[config.mk]
export PLATFORM = ihp-sg13g2
export DESIGN_NAME = aoc_run_ctrl_flat
export DESIGN_NICKNAME = d
export VERILOG_FILES = /design/src/rtl/aoc_pkg.sv /design/src/rtl/aoc_run_ctrl_if.sv /design/src/rtl/aoc_sat_counter.sv /design/src/rtl/aoc_run_ctrl.sv /design/src/flat_wrapper.sv
export SDC_FILE = /design/constraint.sdc
export NUM_CORES = 1
export LEC_CHECK = 0
export ABC_CLOCK_PERIOD_IN_PS = 2550
export BUFFER_PORTS_ARGS = -buffer_cell sg13g2_buf_2
export CAP_MARGIN = 20
export CORE_ASPECT_RATIO = 1.2
export CORE_MARGIN = 22
export CORE_UTILIZATION = 57
export CTS_CLUSTER_SIZE = 7
export DETAILED_ROUTE_END_ITERATION = 6
export HOLD_SLACK_MARGIN = 0.08
export PLACE_DENSITY = 0.91
export SLEW_MARGIN = 20
export SYNTH_ARGS = -nofsm -noshare
export SYNTH_HDL_FRONTEND = slang
export SYNTH_SLANG_ARGS = --single-unit
export TNS_END_PERCENT = 10
[constraint.sdc]
create_clock -name clk -period 2.55 [get_ports clk]
set_input_delay 0.3825 -clock clk [delete_from_list [all_inputs] [get_ports clk]]
set_output_delay 0.3825 -clock clk [all_outputs]
set_load 0.05 [all_outputs]
[src/rtl/aoc_pkg.sv]
// Shared types and constants for the AoC run controller and its helpers.
package aoc_pkg;

  localparam int unsigned DATA_W = 8;
  localparam int unsigned CNT_W  = 32;

  typedef enum logic [2:0] {
    IDLE     = 3'd0,
    CLEAR    = 3'd1,
    STREAM   = 3'd2,
    FLUSH_NL = 3'd3,
    DRAIN    = 3'd4,
    DONE     = 3'd5
  } run_state_t;

  localparam logic [DATA_W-1:0] CHAR_NL = 8'h0A;
  localparam logic [DATA_W-1:0] CHAR_0  = 8'h30;
  localparam logic [DATA_W-1:0] CHAR_9  = 8'h39;

  function automatic logic is_nl(input logic [DATA_W-1:0] b);
    return b == CHAR_NL;
  endfunction

endpackage

[src/rtl/aoc_run_ctrl_if.sv]
// Byte-stream handshake: valid/ready with a last-byte qualifier.
interface aoc_run_ctrl_if;
  import aoc_pkg::*;

  logic              valid;
  logic [DATA_W-1:0] data;
  logic              last;
  logic              ready;

  modport master (output valid, output data, output last, input ready);
  modport slave  (input valid, input data, input last, output ready);

endinterface

[src/rtl/aoc_sat_counter.sv]
// Up-counter with synchronous clear that sticks at all-ones instead of wrapping.
module aoc_sat_counter #(
  parameter int unsigned W = 32
) (
  input  logic         clk,
  input  logic         rst_n,
  input  logic         clr,
  input  logic         inc,
  output logic [W-1:0] q
);

  always_ff @(posedge clk or negedge rst_n) begin
    if (!rst_n) begin
      q <= '0;
    end else if (clr) begin
      q <= '0;
    end else if (inc && (q != '1)) begin
      q <= q + W'(1);
    end
  end

endmodule

[src/rtl/aoc_run_ctrl.sv]
// Run controller: soft-resets the solver, streams one file into it, closes the
// file with a newline if needed, then waits a drain period and captures the result.
module aoc_run_ctrl
  import aoc_pkg::*;
#(
  parameter int unsigned RESULT_W     = 64,
  parameter int unsigned CLEAR_CYCLES = 2,
  parameter int unsigned DRAIN_CYCLES = 2
) (
  input  logic                clk,
  input  logic                rst_n,
  input  logic                start,
  aoc_run_ctrl_if.slave       src,
  aoc_run_ctrl_if.master      sol,
  output logic                sol_rst_n,
  input  logic [RESULT_W-1:0] sol_result,
  output logic                busy,
  output logic                done,
  output logic [RESULT_W-1:0] result,
  output logic [CNT_W-1:0]    byte_count,
  output logic [CNT_W-1:0]    line_count
);

  localparam int unsigned TMR_MAX = (CLEAR_CYCLES > DRAIN_CYCLES) ? CLEAR_CYCLES : DRAIN_CYCLES;
  localparam int unsigned TMR_W   = $clog2(TMR_MAX + 1);

  run_state_t       state;
  logic [TMR_W-1:0] timer;

  logic in_stream;
  logic in_flush;
  logic start_ok;
  logic xfer;

  assign in_stream = (state == STREAM);
  assign in_flush  = (state == FLUSH_NL);
  assign start_ok  = start && ((state == IDLE) || (state == DONE));

  // Solver sees the host directly while streaming, the injected newline while flushing.
  assign src.ready = in_stream && sol.ready;
  assign sol.valid = in_stream ? src.valid : in_flush;
  assign sol.data  = in_stream ? src.data : (in_flush ? CHAR_NL : '0);
  assign sol.last  = (in_stream && src.last) || in_flush;
  assign xfer      = sol.valid && sol.ready;

  always_ff @(posedge clk or negedge rst_n) begin
    if (!rst_n) begin
      state     <= IDLE;
      timer     <= '0;
      sol_rst_n <= 1'b0;
      busy      <= 1'b0;
      done      <= 1'b0;
      result    <= '0;
    end else begin
      case (state)
        IDLE, DONE: begin
          sol_rst_n <= 1'b1;
          if (start_ok) begin
            state     <= CLEAR;
            timer     <= TMR_W'(CLEAR_CYCLES - 1);
            sol_rst_n <= 1'b0;
            busy      <= 1'b1;
            done      <= 1'b0;
            result    <= '0;
          end
        end
        CLEAR: begin
          if (timer == '0) begin
            state     <= STREAM;
            sol_rst_n <= 1'b1;
          end else begin
            timer <= timer - TMR_W'(1);
          end
        end
        STREAM: begin
          if (xfer && src.last) begin
            state <= is_nl(src.data) ? DRAIN : FLUSH_NL;
            timer <= TMR_W'(DRAIN_CYCLES - 1);
          end
        end
        FLUSH_NL: begin
          if (xfer) begin
            state <= DRAIN;
            timer <= TMR_W'(DRAIN_CYCLES - 1);
          end
        end
        DRAIN: begin
          if (timer == '0) begin
            state  <= DONE;
            result <= sol_result;
            busy   <= 1'b0;
            done   <= 1'b1;
          end else begin
            timer <= timer - TMR_W'(1);
          end
        end
        default: begin
          state     <= IDLE;
          sol_rst_n <= 1'b1;
          busy      <= 1'b0;
          done      <= 1'b0;
        end
      endcase
    end
  end

  aoc_sat_counter #(.W(CNT_W)) u_byte_cnt (
    .clk   (clk),
    .rst_n (rst_n),
    .clr   (start_ok),
    .inc   (xfer),
    .q     (byte_count)
  );

  aoc_sat_counter #(.W(CNT_W)) u_line_cnt (
    .clk   (clk),
    .rst_n (rst_n),
    .clr   (start_ok),
    .inc   (xfer && is_nl(sol.data)),
    .q     (line_count)
  );

endmodule

[src/flat_wrapper.sv]
// flat-port wrapper written by rule: the top's interface ports become plain ports
module aoc_run_ctrl_flat import aoc_pkg::*;
#(
  parameter int unsigned RESULT_W     = 64,
  parameter int unsigned CLEAR_CYCLES = 2,
  parameter int unsigned DRAIN_CYCLES = 2
)
  (clk, rst_n, start, sol_rst_n, sol_result, busy, done, result, byte_count, line_count, src_valid, src_data, src_last, src_ready, sol_valid, sol_data, sol_last, sol_ready);
  aoc_run_ctrl_if src_i ();
  aoc_run_ctrl_if sol_i ();
  input  logic clk;
  input  logic rst_n;
  input  logic start;
  output logic sol_rst_n;
  input  logic [RESULT_W-1:0] sol_result;
  output logic busy;
  output logic done;
  output logic [RESULT_W-1:0] result;
  output logic [CNT_W-1:0] byte_count;
  output logic [CNT_W-1:0] line_count;
  input wire logic [$bits(src_i.valid)-1:0] src_valid;
  input wire logic [$bits(src_i.data)-1:0] src_data;
  input wire logic [$bits(src_i.last)-1:0] src_last;
  output wire logic [$bits(src_i.ready)-1:0] src_ready;
  output wire logic [$bits(sol_i.valid)-1:0] sol_valid;
  output wire logic [$bits(sol_i.data)-1:0] sol_data;
  output wire logic [$bits(sol_i.last)-1:0] sol_last;
  input wire logic [$bits(sol_i.ready)-1:0] sol_ready;
  assign src_i.valid = src_valid;
  assign src_i.data = src_data;
  assign src_i.last = src_last;
  assign src_ready = src_i.ready;
  assign sol_valid = sol_i.valid;
  assign sol_data = sol_i.data;
  assign sol_last = sol_i.last;
  assign sol_i.ready = sol_ready;
  aoc_run_ctrl #(.RESULT_W(RESULT_W), .CLEAR_CYCLES(CLEAR_CYCLES), .DRAIN_CYCLES(DRAIN_CYCLES)) u_core (.clk(clk), .rst_n(rst_n), .start(start), .src(src_i), .sol(sol_i), .sol_rst_n(sol_rst_n), .sol_result(sol_result), .busy(busy), .done(done), .result(result), .byte_count(byte_count), .line_count(line_count));
endmodule
==> impl_metrics.tcl, run 1 <==
set metrics [dict create \
    slew_viol_final 0 \
    hold_buffers 0 \
    status "finished, violations left" \
    synth_top_cell_area_share_pct 55.6 \
    syn_to_final_growth_pct 29.5 \
    yosys_warnings 1 \
    grt_pass1_vias 6200 \
    setup-tns-final_ps 0 \
    hold_path.class "in2reg" \
    portBuffers 219 \
    cts_buffers 49 \
    clkPwrFrac_pct 29.8 \
    stdcell_count 989 \
    initial_core_util_pct 58.6 \
    clk_pin_slew_ps 30 \
    end_kind "flop" \
    rows 41 \
    ant_nets 0 \
    p_sw_share_pct 31.3 \
    grt.total_usage_pct 11.5 \
    gp_congestion 0.616 \
    grt_overflow 0 \
    p_leak_uw 0.433 \
    powerDensity_nw_per_um2 574 \
    final-seq-area_sq_um 6660 \
    violations "fanout limit" \
    diodes 0 \
    clock_sinks 136 \
    pwr-share-seq_pct 43.7 \
    cp.arrival_ps 2330 \
    pwr-share-comb_pct 26.5 \
    path_class "reg2reg" \
    grt_pass1_wl_mm 46.7 \
    place_hpwl_mm 22.9 \
    max_cap_viol_count 0 \
    design.core.area_sq_um 20500 \
    dp.cells 932 \
    final.fill_count 832 \
    taps 0 \
    worst_pin_slew_ps 424 \
    insertion_delay_ps 360 \
    drcViolationCount 0 \
    power_switching_uw 2790 \
    die_h_microns 203 \
    ys.flop_type "dfrbpq_1" \
    drive_gt1_share_pct 28.9 \
    antenna_found_initial 0 \
    final_util_pct 75.9 \
    root_buffer "buf_8" \
    via_per_inst 6.35 \
    synthesis.area_sq_um 12000 \
    synth_seq_cells 136 \
    clock.fmax_mhz 479 \
    fanout_violations 1 \
    ir_drop_mv 11.9 \
    fin_skew_ps 8.22 \
    io_pins 220 \
    layout.nets 1061 \
    multi_input_area_sq_um 4340 \
    synth_cells 697 \
    finalWirelength_mm 31.3 \
    power.internal_uw 6120 \
    firstDrtPassIters 4 \
    worstPathMaxFanout 8 \
    syn_area_per_cell_sq_um 17.2 \
    h-tree-depth 5 \
    cts_resized 0 \
    finalSetupViolCount 0 \
    synth_fp_nets 775 \
    die_area_sq_um 35800 \
    fin_crit_ps 2090 \
    yosys.area.top_type "dfrbpq_1" \
    ys_top_cells_by_area "dfrbpq_1 (56%), a22oi_1 (5.9%), nor2_1 (4.3%), inv_1 (4.2%), xnor2_1 (3.4%)" \
    yosysUniqueCellTypes 36 \
    vias 6279 \
    clk_path_buf_depth 3 \
    fin_crit_sh_pct 81.9 \
    cts_setup_buffers 0 \
    routedWlPerCell_microns 31.6 \
    cts_tree "done" \
    finalHoldViolCount 0 \
    grt_max_degree 17 \
    rsz0062_at_grt "false" \
    ys_seq_area_share_pct 55.6 \
    cp.required_ps 2790 \
    relSlewSlack_pct 83.1 \
    initialDrtViolationCount 389 \
    cp-start-kind "flop" \
    chipWidth_microns 176 \
]
-- sequential cells by signal, summed over array words and instances (netlist names) --
| register | cells |
|---|---|
| u_core.timer | 2 |
| u_core.busy | 1 |
| u_core.u_byte_cnt.q | 32 |
| u_core.state | 3 |
| u_core.u_line_cnt.q | 32 |
| u_core.sol_rst_n | 1 |
| u_core.done | 1 |
| u_core.result | 64 |
-- critical path: stages, from the launching register on --
cell      delay, ps
dfrbpq_1        210
buf_1           160
buf_1           150
xor2_1          200
nor2b_1         180
nor2_1          280
buf_1           250
buf_2           170
buf_1           200
a22oi_1         110
inv_1            50
-- metrics by stage --
step           total power [uW]  hold slack [ps]  instance area, sq um  setup WS [ps]
6_report                   8910              216                 15500            462
5_1_grt                    9190              197                 15500            296
4_1_cts                    8900              190                 15500            496
3_5_place_dp               6180              292                 14000            609
3_3_place_gp               6090              288                 14000            665
2_1_floorplan              5360              276                 12000            947
-- area by class of cell --
cell class	count	share of cell area, %
multi-input cells	419	28.0
clock inverters	8	0.281
repair buffers	284	15.9
clock buffers	49	9.69
inverters	93	3.26
flip-flops and latches	136	42.9
-- cell usage after synthesis (9+ instances only) --
master and instances:
nor4_1 20, a22oi_1 65, xnor2_1 28, nand2_1 25, nor3_1 22, inv_1 93, dfrbpq_1 136, nor2_1 71
and2_1 10, xor2_1 9, buf_1 33, nand3_1 23, a21oi_1 21, o21ai_1 33, nand4_1 19
-- cell families after synthesis --
group	Yosys count	synth area share, %
AO/OA/AOI/OAI	132	11.4
XOR/XNOR	37	4.48
buffers and inverters	142	8.15
flip-flops	136	55.6
multiplexers	8	1.21
AND/OR/NAND/NOR	242	19.1
-- power by group through the flow --
| stage | logic, uW | clock network, uW | registers [uW] |
|---|---|---|---|
| after floorplan | 726 | 0 | 4640 |
| after global routing | 2500 | 2760 | 3930 |
| final | 2360 | 2650 | 3900 |
| after detailed placement | 2290 | 0 | 3890 |
| after global placement | 2230 | 0 | 3860 |
| after CTS | 2350 | 2660 | 3890 |
-- metal layers --
layer	track usage [%]	wire length, microns
Metal5	0	0
Metal3	17.5	13700
Metal4	0.561	1540
Metal2	29.3	16000
-- path summary, 6_finish.rpt --
check	start	end	slack (ps)	depth (start not counted)
worst max-delay path	u_core.state[2]	u_core.result[56]	460	10
worst min-delay path	sol_result[53]	u_core.result[53]	220	3
worst max register to register	u_core.state[2]	u_core.result[56]	460	10
worst min register to register	u_core.timer[1]	u_core.timer[1]	300	1
max in group asynchronous	rst_n	u_core.u_line_cnt.q[2]	1500	4
min in group asynchronous	rst_n	u_core.result[56]	440	2
-- cell usage in the layout (no fill, tap or decap), types with 3 or more instances in the layout --
master and n:
nor3_2 8, nand3_1 23, nor2_1 71, a21oi_1 21
a21o_1 8, dfrbpq_1 136, mux2_1 8, o21ai_1 33
inv_1 101, nor3_1 22, buf_8 33, nor2b_1 6
buf_16 16, buf_1 64, buf_2 220, or4_1 3
and3_1 6, a22oi_1 65, a221oi_1 4, xnor2_1 28
or2_1 4, nor4_1 20, or3_1 7, nand2b_1 3
xor2_1 9, and4_1 5, and2_1 10, nand2_1 25
nand4_1 19, nor2_2 3
No activity file was read; power rests on OpenSTA's default activity.
==> run 2, diff against run 1 <==
--- a/config.mk
+++ b/config.mk
@@ -5,16 +5,17 @@
 export SDC_FILE = /design/constraint.sdc
 export NUM_CORES = 1
 export LEC_CHECK = 0
-export ABC_CLOCK_PERIOD_IN_PS = 2550
+export ABC_AREA = 1
+export ABC_CLOCK_PERIOD_IN_PS = 1900
 export BUFFER_PORTS_ARGS = -buffer_cell sg13g2_buf_2
 export CAP_MARGIN = 20
 export CORE_ASPECT_RATIO = 1.2
 export CORE_MARGIN = 22
-export CORE_UTILIZATION = 57
+export CORE_UTILIZATION = 48
 export CTS_CLUSTER_SIZE = 7
 export DETAILED_ROUTE_END_ITERATION = 6
 export HOLD_SLACK_MARGIN = 0.08
-export PLACE_DENSITY = 0.91
+export PLACE_DENSITY = 0.82
 export SLEW_MARGIN = 20
 export SYNTH_ARGS = -nofsm -noshare
 export SYNTH_HDL_FRONTEND = slang
==> constraint.sdc (replaced) <==
create_clock -name clk -period 1.9 [get_ports clk]
set_input_delay 0.285 -clock clk [delete_from_list [all_inputs] [get_ports clk]]
set_output_delay 0.285 -clock clk [all_outputs]
set_load 0.05 [all_outputs]
==> run 2 against run 1 <==
  * The flow finishes with violations (fanout limit, setup timing)
  * Wire length is 0.35% lower
  * Critical path depth is 10 higher
  * Synthesized area is 2.4% higher
  * Cell area is 12% higher
  * Sequential power is 24% higher
  * Utilization is 7.1 points lower
  * Clock power is 35% higher
  * Hold slack worse by 120 ps
  * Global-route usage is 1.6 points lower
  * Non-clock buffer count is 126 higher
  * First-iteration DRC count is 15% lower
  * Critical endpoint is now u_core.u_line_cnt.q[13]
  * Largest cell class unchanged
==> impl_metrics.tcl, run 2 <==
set metrics [dict create \
    hold_path.class "in2reg" \
    ys_top_cells_by_area "dfrbpq_1 (54%), nand2_1 (11%), inv_1 (6.4%), o21ai_1 (5.5%), nand3_1 (4.7%)" \
    grt_max_degree 17 \
    final_common_cell "buf_2" \
    total_power_uw 11100 \
    place_hpwl_mm 23.2 \
    grt_pass1_wl_mm 47.6 \
    finalWirelength_mm 31.2 \
    clock_sinks 136 \
    place_area_sq_um 15100 \
    max_cap_viol_count 0 \
    insertion_delay_ps 360 \
    rows 46 \
    place_ws_ps -720 \
    clk_pin_slew_ps 20 \
    synthesis.area_sq_um 12300 \
    worstPathMaxFanout 8 \
    io_pins 220 \
    synth_commonest_cells "nand2_1 (179), inv_1 (145), dfrbpq_1 (136), o21ai_1 (75), nand3_1 (64)" \
    root_buffer "buf_8" \
    initial_core_util_pct 48.5 \
    path_class "reg2reg" \
    ys_seq_area_share_pct 54.3 \
    synth_fp_nets 908 \
    syn_area_per_cell_sq_um 14.8 \
    final.fill_count 1182 \
    fin_area_sq_um 17400 \
    syn_to_final_growth_pct 41.7 \
    finalHoldViolCount 0 \
    metal4WireLength_mm 1.00 \
    firstDrtPassIters 7 \
    relSlewSlack_pct 89.3 \
    synth.most_common_cell "nand2_1" \
    cp-start-kind "flop" \
    clk_path_buf_depth 3 \
    synth_seq_cells 136 \
    end_kind "flop" \
    ant_nets 0 \
    slew_viol_final 0 \
    ir_drop_mv 9.98 \
    layout_common_cells "buf_2 (229), nand2_1 (167), buf_1 (152)" \
    diodes 0 \
    fin_crit_sh_pct 134 \
    whs_ps 100 \
    grt_overflow 0 \
    gp_congestion 0.610 \
    reg_top3 "u_core.result (64), u_core.u_byte_cnt.q (32), u_core.u_line_cnt.q (32)" \
    regToRegSetupSlack_ps -650 \
    status "finished, violations left" \
    die_h_microns 219 \
    min_from "sol_result[23]" \
    setup_slack_ps -653 \
    cts_tree "done" \
    taps 0 \
    initialDrtViolationCount 331 \
    vias 6881 \
    ys.flop_type "dfrbpq_1" \
    final_util_pct 68.7 \
    crit_start "u_core.u_line_cnt.q[1]" \
    grt.total_usage_pct 9.89 \
    min_to "u_core.result[23]" \
    reg2regPathDepth 20 \
    fanout_violations 1 \
    die_area_sq_um 41600 \
    layout.nets 1331 \
    h-tree-depth 5 \
    design.core.area_sq_um 25300 \
    r2r-start "u_core.u_line_cnt.q[1]" \
    yosysUniqueCellTypes 23 \
    rsz0062_at_grt "true" \
    fin_skew_ps 9.50 \
    drcViolationCount 0 \
    r2r_end "u_core.u_line_cnt.q[13]" \
    via_per_inst 5.46 \
    grt_pass1_vias 6999 \
    routedWlPerCell_microns 24.7 \
    worst_pin_slew_ps 268 \
    drive_gt1_share_pct 27.4 \
    antenna_found_initial 0 \
    largest_reg_flops 64 \
    synth_top_cell_area_share_pct 54.3 \
    holdPathStages 3 \
    cp.required_ps 2130 \
    powerDensity_nw_per_um2 638 \
    wl_metal2_mm 16.6 \
    finalSetupViolCount 64 \
    violations "fanout limit, setup timing" \
    synth_cells 830 \
    clock.fmax_mhz 392 \
    p_leak_uw 0.635 \
    cp.arrival_ps 2780 \
    chipWidth_microns 190 \
    regMostFlops "u_core.result" \
    portBuffers 219 \
    cts_buffers 49 \
    metal3WireLength_mm 13.5 \
    fin_crit_ps 2550 \
    yosys_warnings 1 \
    yosys.area.top_type "dfrbpq_1" \
]
[run 2: cell count changes in the layout (fill, tap and decap cells not counted), sizes merged, moves of 15 or more]
cell,change
buf,+110
inv,+53
a22oi,-65
nand4,+24
nor4,-21
xnor2,-22
o21ai,+42
nor2,-23
dlygate4sd3,+18
nand3,+41
nand2,+165
nand2b,+15
[run 2: per-stage QoR]
step                setup TNS, ps  cells
floorplan                  -57120    830
global placement           -29500   1163
detailed placement         -34410   1163
CTS                        -29990   1262
global route               -47350   1261
finish                     -33350   1261
[run 2: metal layers]
layer	track usage [%]	up-vias	part of all wire, %
Metal3	15.2	183	43
Metal4	0.0540	2	3.2
Metal5	0	-	0.013
Metal2	25.5	3086	53
Metal1	-	3610	-
[run 2: worst max path at each step]
stage                              end  slack, ps  cells past startpoint
2_1_floorplan  u_core.u_byte_cnt.q[14]       -940                     19
3_3_place_gp   u_core.u_line_cnt.q[27]       -650                     18
3_5_place_dp   u_core.u_line_cnt.q[10]       -720                     19
4_1_cts        u_core.u_line_cnt.q[16]       -570                     30
5_1_grt         u_core.u_line_cnt.q[6]       -870                     20
6_report       u_core.u_line_cnt.q[13]       -650                     20
[run 2: kinds of logic after synthesis]
kind of cell	count (synthesis)	share of synthesized area [%]
buffers and inverters	184	9.48
flip-flops	136	54.3
XOR/XNOR	11	1.30
AND/OR/NAND/NOR	395	27.0
AO/OA/AOI/OAI	104	7.88
[run 2: report_power, final]
group	switching, uW	internal, uW
combinational	1930	746
clock	1060	2520
sequential	200	4650
[run 2: area by class of cell]
type | count | area, sq um | area share, %
flip-flops and latches | 136 | 6670 | 38.4
multi-input cells | 510 | 4560 | 26.2
repair buffers | 410 | 3780 | 21.8
clock buffers | 51 | 1520 | 8.74
inverters | 146 | 806 | 4.63
clock inverters | 8 | 43.5 | 0.251
[run 2: worst max-delay path, cell delays in order, from the launching register on]
cell and delay [ps]:
dfrbpq_2 190, nand2_2 70, nor3_2 110, nand4_1 170, nor3_2 130, nand4_1 160
nor3_2 130, buf_1 100, nand4_1 90, buf_2 110, nor3_2 80, nand4_1 180
nor3_2 120, nand3_1 140, nor3_2 100, nand3_1 140, buf_4 140, buf_16 90
nand2_1 50, nand2_1 50, a21oi_1 80
[run 2: repair_timing]
action | in CTS | in global routing
gates cloned | 0 | 0
endpoints found under the setup margin | 64 | 70
setup buffers | 25 | 3
hold buffers | 15 | 3
pin swaps | 14 | 15
gates resized for setup | 35 | 16
hold endpoints to repair | 15 | 3
==> run 3, diff against run 2 <==
--- a/config.mk
+++ b/config.mk
@@ -5,17 +5,16 @@
 export SDC_FILE = /design/constraint.sdc
 export NUM_CORES = 1
 export LEC_CHECK = 0
-export ABC_AREA = 1
-export ABC_CLOCK_PERIOD_IN_PS = 1900
+export ABC_CLOCK_PERIOD_IN_PS = 3100
 export BUFFER_PORTS_ARGS = -buffer_cell sg13g2_buf_2
 export CAP_MARGIN = 20
 export CORE_ASPECT_RATIO = 1.2
 export CORE_MARGIN = 22
-export CORE_UTILIZATION = 48
+export CORE_UTILIZATION = 57
 export CTS_CLUSTER_SIZE = 7
 export DETAILED_ROUTE_END_ITERATION = 6
 export HOLD_SLACK_MARGIN = 0.08
-export PLACE_DENSITY = 0.82
+export PLACE_DENSITY = 0.91
 export SLEW_MARGIN = 20
 export SYNTH_ARGS = -nofsm -noshare
 export SYNTH_HDL_FRONTEND = slang
==> constraint.sdc (replaced) <==
create_clock -name clk -period 3.1 [get_ports clk]
set_input_delay 0.465 -clock clk [delete_from_list [all_inputs] [get_ports clk]]
set_output_delay 0.465 -clock clk [all_outputs]
set_load 0.05 [all_outputs]
==> run 3 against run 2 <==
  * The run ends with fanout limit unresolved
  * Setup slack improved by 1600 ps
  * Clock power decreased by 39%
  * Critical path depth down 12
  * Register-to-register slack improved by 1600 ps
  * Critical endpoint is now u_core.u_line_cnt.q[23]
  * Largest cell class unchanged
  * Highest routed layer unchanged
==> impl_metrics.tcl, run 3 (synthesis gave the netlist of run 1 again) <==
set metrics [dict create \
    initialDrtViolationCount 490 \
    firstDrtPassIters 5 \
    syn_to_final_growth_pct 29.5 \
    place_area_sq_um 14000 \
    vias 6253 \
    max_cap_viol_count 0 \
    ant_nets 0 \
    slowest_stage "a21oi_1" \
    critical_path_buf_inv_count 2 \
    via_per_inst 6.32 \
    slew_viol_final 0 \
    die_area_sq_um 35800 \
    worst_pin_slew_ps 440 \
    reg_top3 "u_core.result (64), u_core.u_byte_cnt.q (32), u_core.u_line_cnt.q (32)" \
    hold_path.class "in2reg" \
    r2r_end "u_core.u_line_cnt.q[23]" \
    p_leak_uw 0.436 \
    fin_crit_ps 2130 \
    grt_pass1_vias 6111 \
    finalHoldViolCount 0 \
    setup-tns-final_ps 0 \
    finalSetupViolCount 0 \
    crit_family "compound AO/OA/AOI/OAI gates" \
    rsz0062_at_grt "false" \
    dp.cells 932 \
    drive_gt1_share_pct 28.9 \
    clk_path_buf_depth 3 \
    critPathMaxStageDelay_ps 390 \
    worstPathMaxFanout 8 \
    chipWidth_microns 176 \
    r2r-start "u_core.state[1]" \
    place_hpwl_mm 22.7 \
    grt_max_degree 17 \
    path_class "reg2reg" \
    min_from "sol_result[59]" \
    ir_drop_mv 14.6 \
    grt_overflow 0 \
    cp.arrival_ps 2380 \
    cts_resized 0 \
    fin_crit_sh_pct 68.8 \
    antenna_found_initial 0 \
    portBuffers 219 \
    cts_tree "done" \
    io_pins 220 \
    insertion_delay_ps 370 \
    fin_skew_ps 19.4 \
    relSlewSlack_pct 82.5 \
    crit_chain "buf_1 > nor2b_1 > nand3b_1 > a21oi_1 > buf_1 > a21oi_2 > a21o_1 > a21o_1" \
    diodes 0 \
    design.core.area_sq_um 20500 \
    cts_buffers 49 \
    regToRegSetupSlack_ps 970 \
    final.fill_count 808 \
    largest_reg_flops 64 \
    powerDensity_nw_per_um2 471 \
    routedWlPerCell_microns 31.1 \
    rows 41 \
    holdPathStages 3 \
    cp.required_ps 3350 \
    root_buffer "buf_8" \
    final_common_cell "buf_2" \
    regMostFlops "u_core.result" \
    end_kind "flop" \
    initial_core_util_pct 58.6 \
    grt_pass1_wl_mm 45.8 \
    status "finished, violations left" \
    gp_congestion 0.622 \
    layout.nets 1061 \
    drcViolationCount 0 \
    reg2regPathDepth 8 \
    clock_sinks 136 \
    cts_setup_buffers 0 \
    die_h_microns 203 \
    hold_buffers 0 \
    min_to "u_core.result[59]" \
    fin_area_sq_um 15500 \
    layout_common_cells "buf_2 (220), dfrbpq_1 (136), inv_1 (101)" \
    clock.fmax_mhz 469 \
    clk_pin_slew_ps 30 \
    grt.total_usage_pct 11.3 \
    h-tree-depth 5 \
    stdcell_count 989 \
    fanout_violations 1 \
    finalWirelength_mm 30.7 \
    cp-start-kind "flop" \
    taps 0 \
    violations "fanout limit" \
]
-- run 3: worst min-delay path, cell delays in order --
cell and delay (ps):
buf_2 60, a22oi_1 70, inv_1 30
-- run 3: layout make-up --
class / instances / area (sq um) / share of cell area, %
clock buffers: 49 / 1500 / 9.69
multi-input cells: 419 / 4340 / 28.0
repair buffers: 284 / 2460 / 15.9
inverters: 93 / 506 / 3.26
clock inverters: 8 / 43.5 / 0.281
flip-flops and latches: 136 / 6660 / 42.9
-- run 3: worst max-delay path by stage --
stage | slack (ps) | start | depth (start not counted) | endpoint
floorplan | 1500 | u_core.u_line_cnt.q[22] | 8 | u_core.u_line_cnt.q[23]
global placement | 1050 | start | 10 | u_core.result[57]
detailed placement | 950 | start | 10 | u_core.result[57]
CTS | 1010 | u_core.state[1] | 8 | u_core.u_line_cnt.q[23]
global route | 830 | u_core.state[1] | 8 | u_core.u_line_cnt.q[17]
finish | 970 | u_core.state[1] | 8 | u_core.u_line_cnt.q[23]
-- run 3: power breakdown --
part / switching [uW] / internal (uW)
Combinational: 1430 / 498
Clock: 647 / 1530
Sequential: 196 / 3000
-- run 3: per-stage QoR --
stage          setup slack (ps)  utilization, %  hold slack (ps)  power, uW
2_1_floorplan              1500               -              276       4410
3_3_place_gp               1050            68.3              287       5010
3_5_place_dp                949            68.3              293       5080
4_1_cts                    1010            75.9              275       7310
5_1_grt                     828            75.9              256       7550
6_report                    967            75.9              293       7320
-- run 3: metal layers --
metal / GRT usage (%) / routed length [microns] / vias up
Metal5: 0 / 22 / -
Metal4: 0.499 / 1700 / 3
Metal3: 16.9 / 13600 / 280
Metal2: 29.0 / 15400 / 2893
Metal1: - / - / 3077
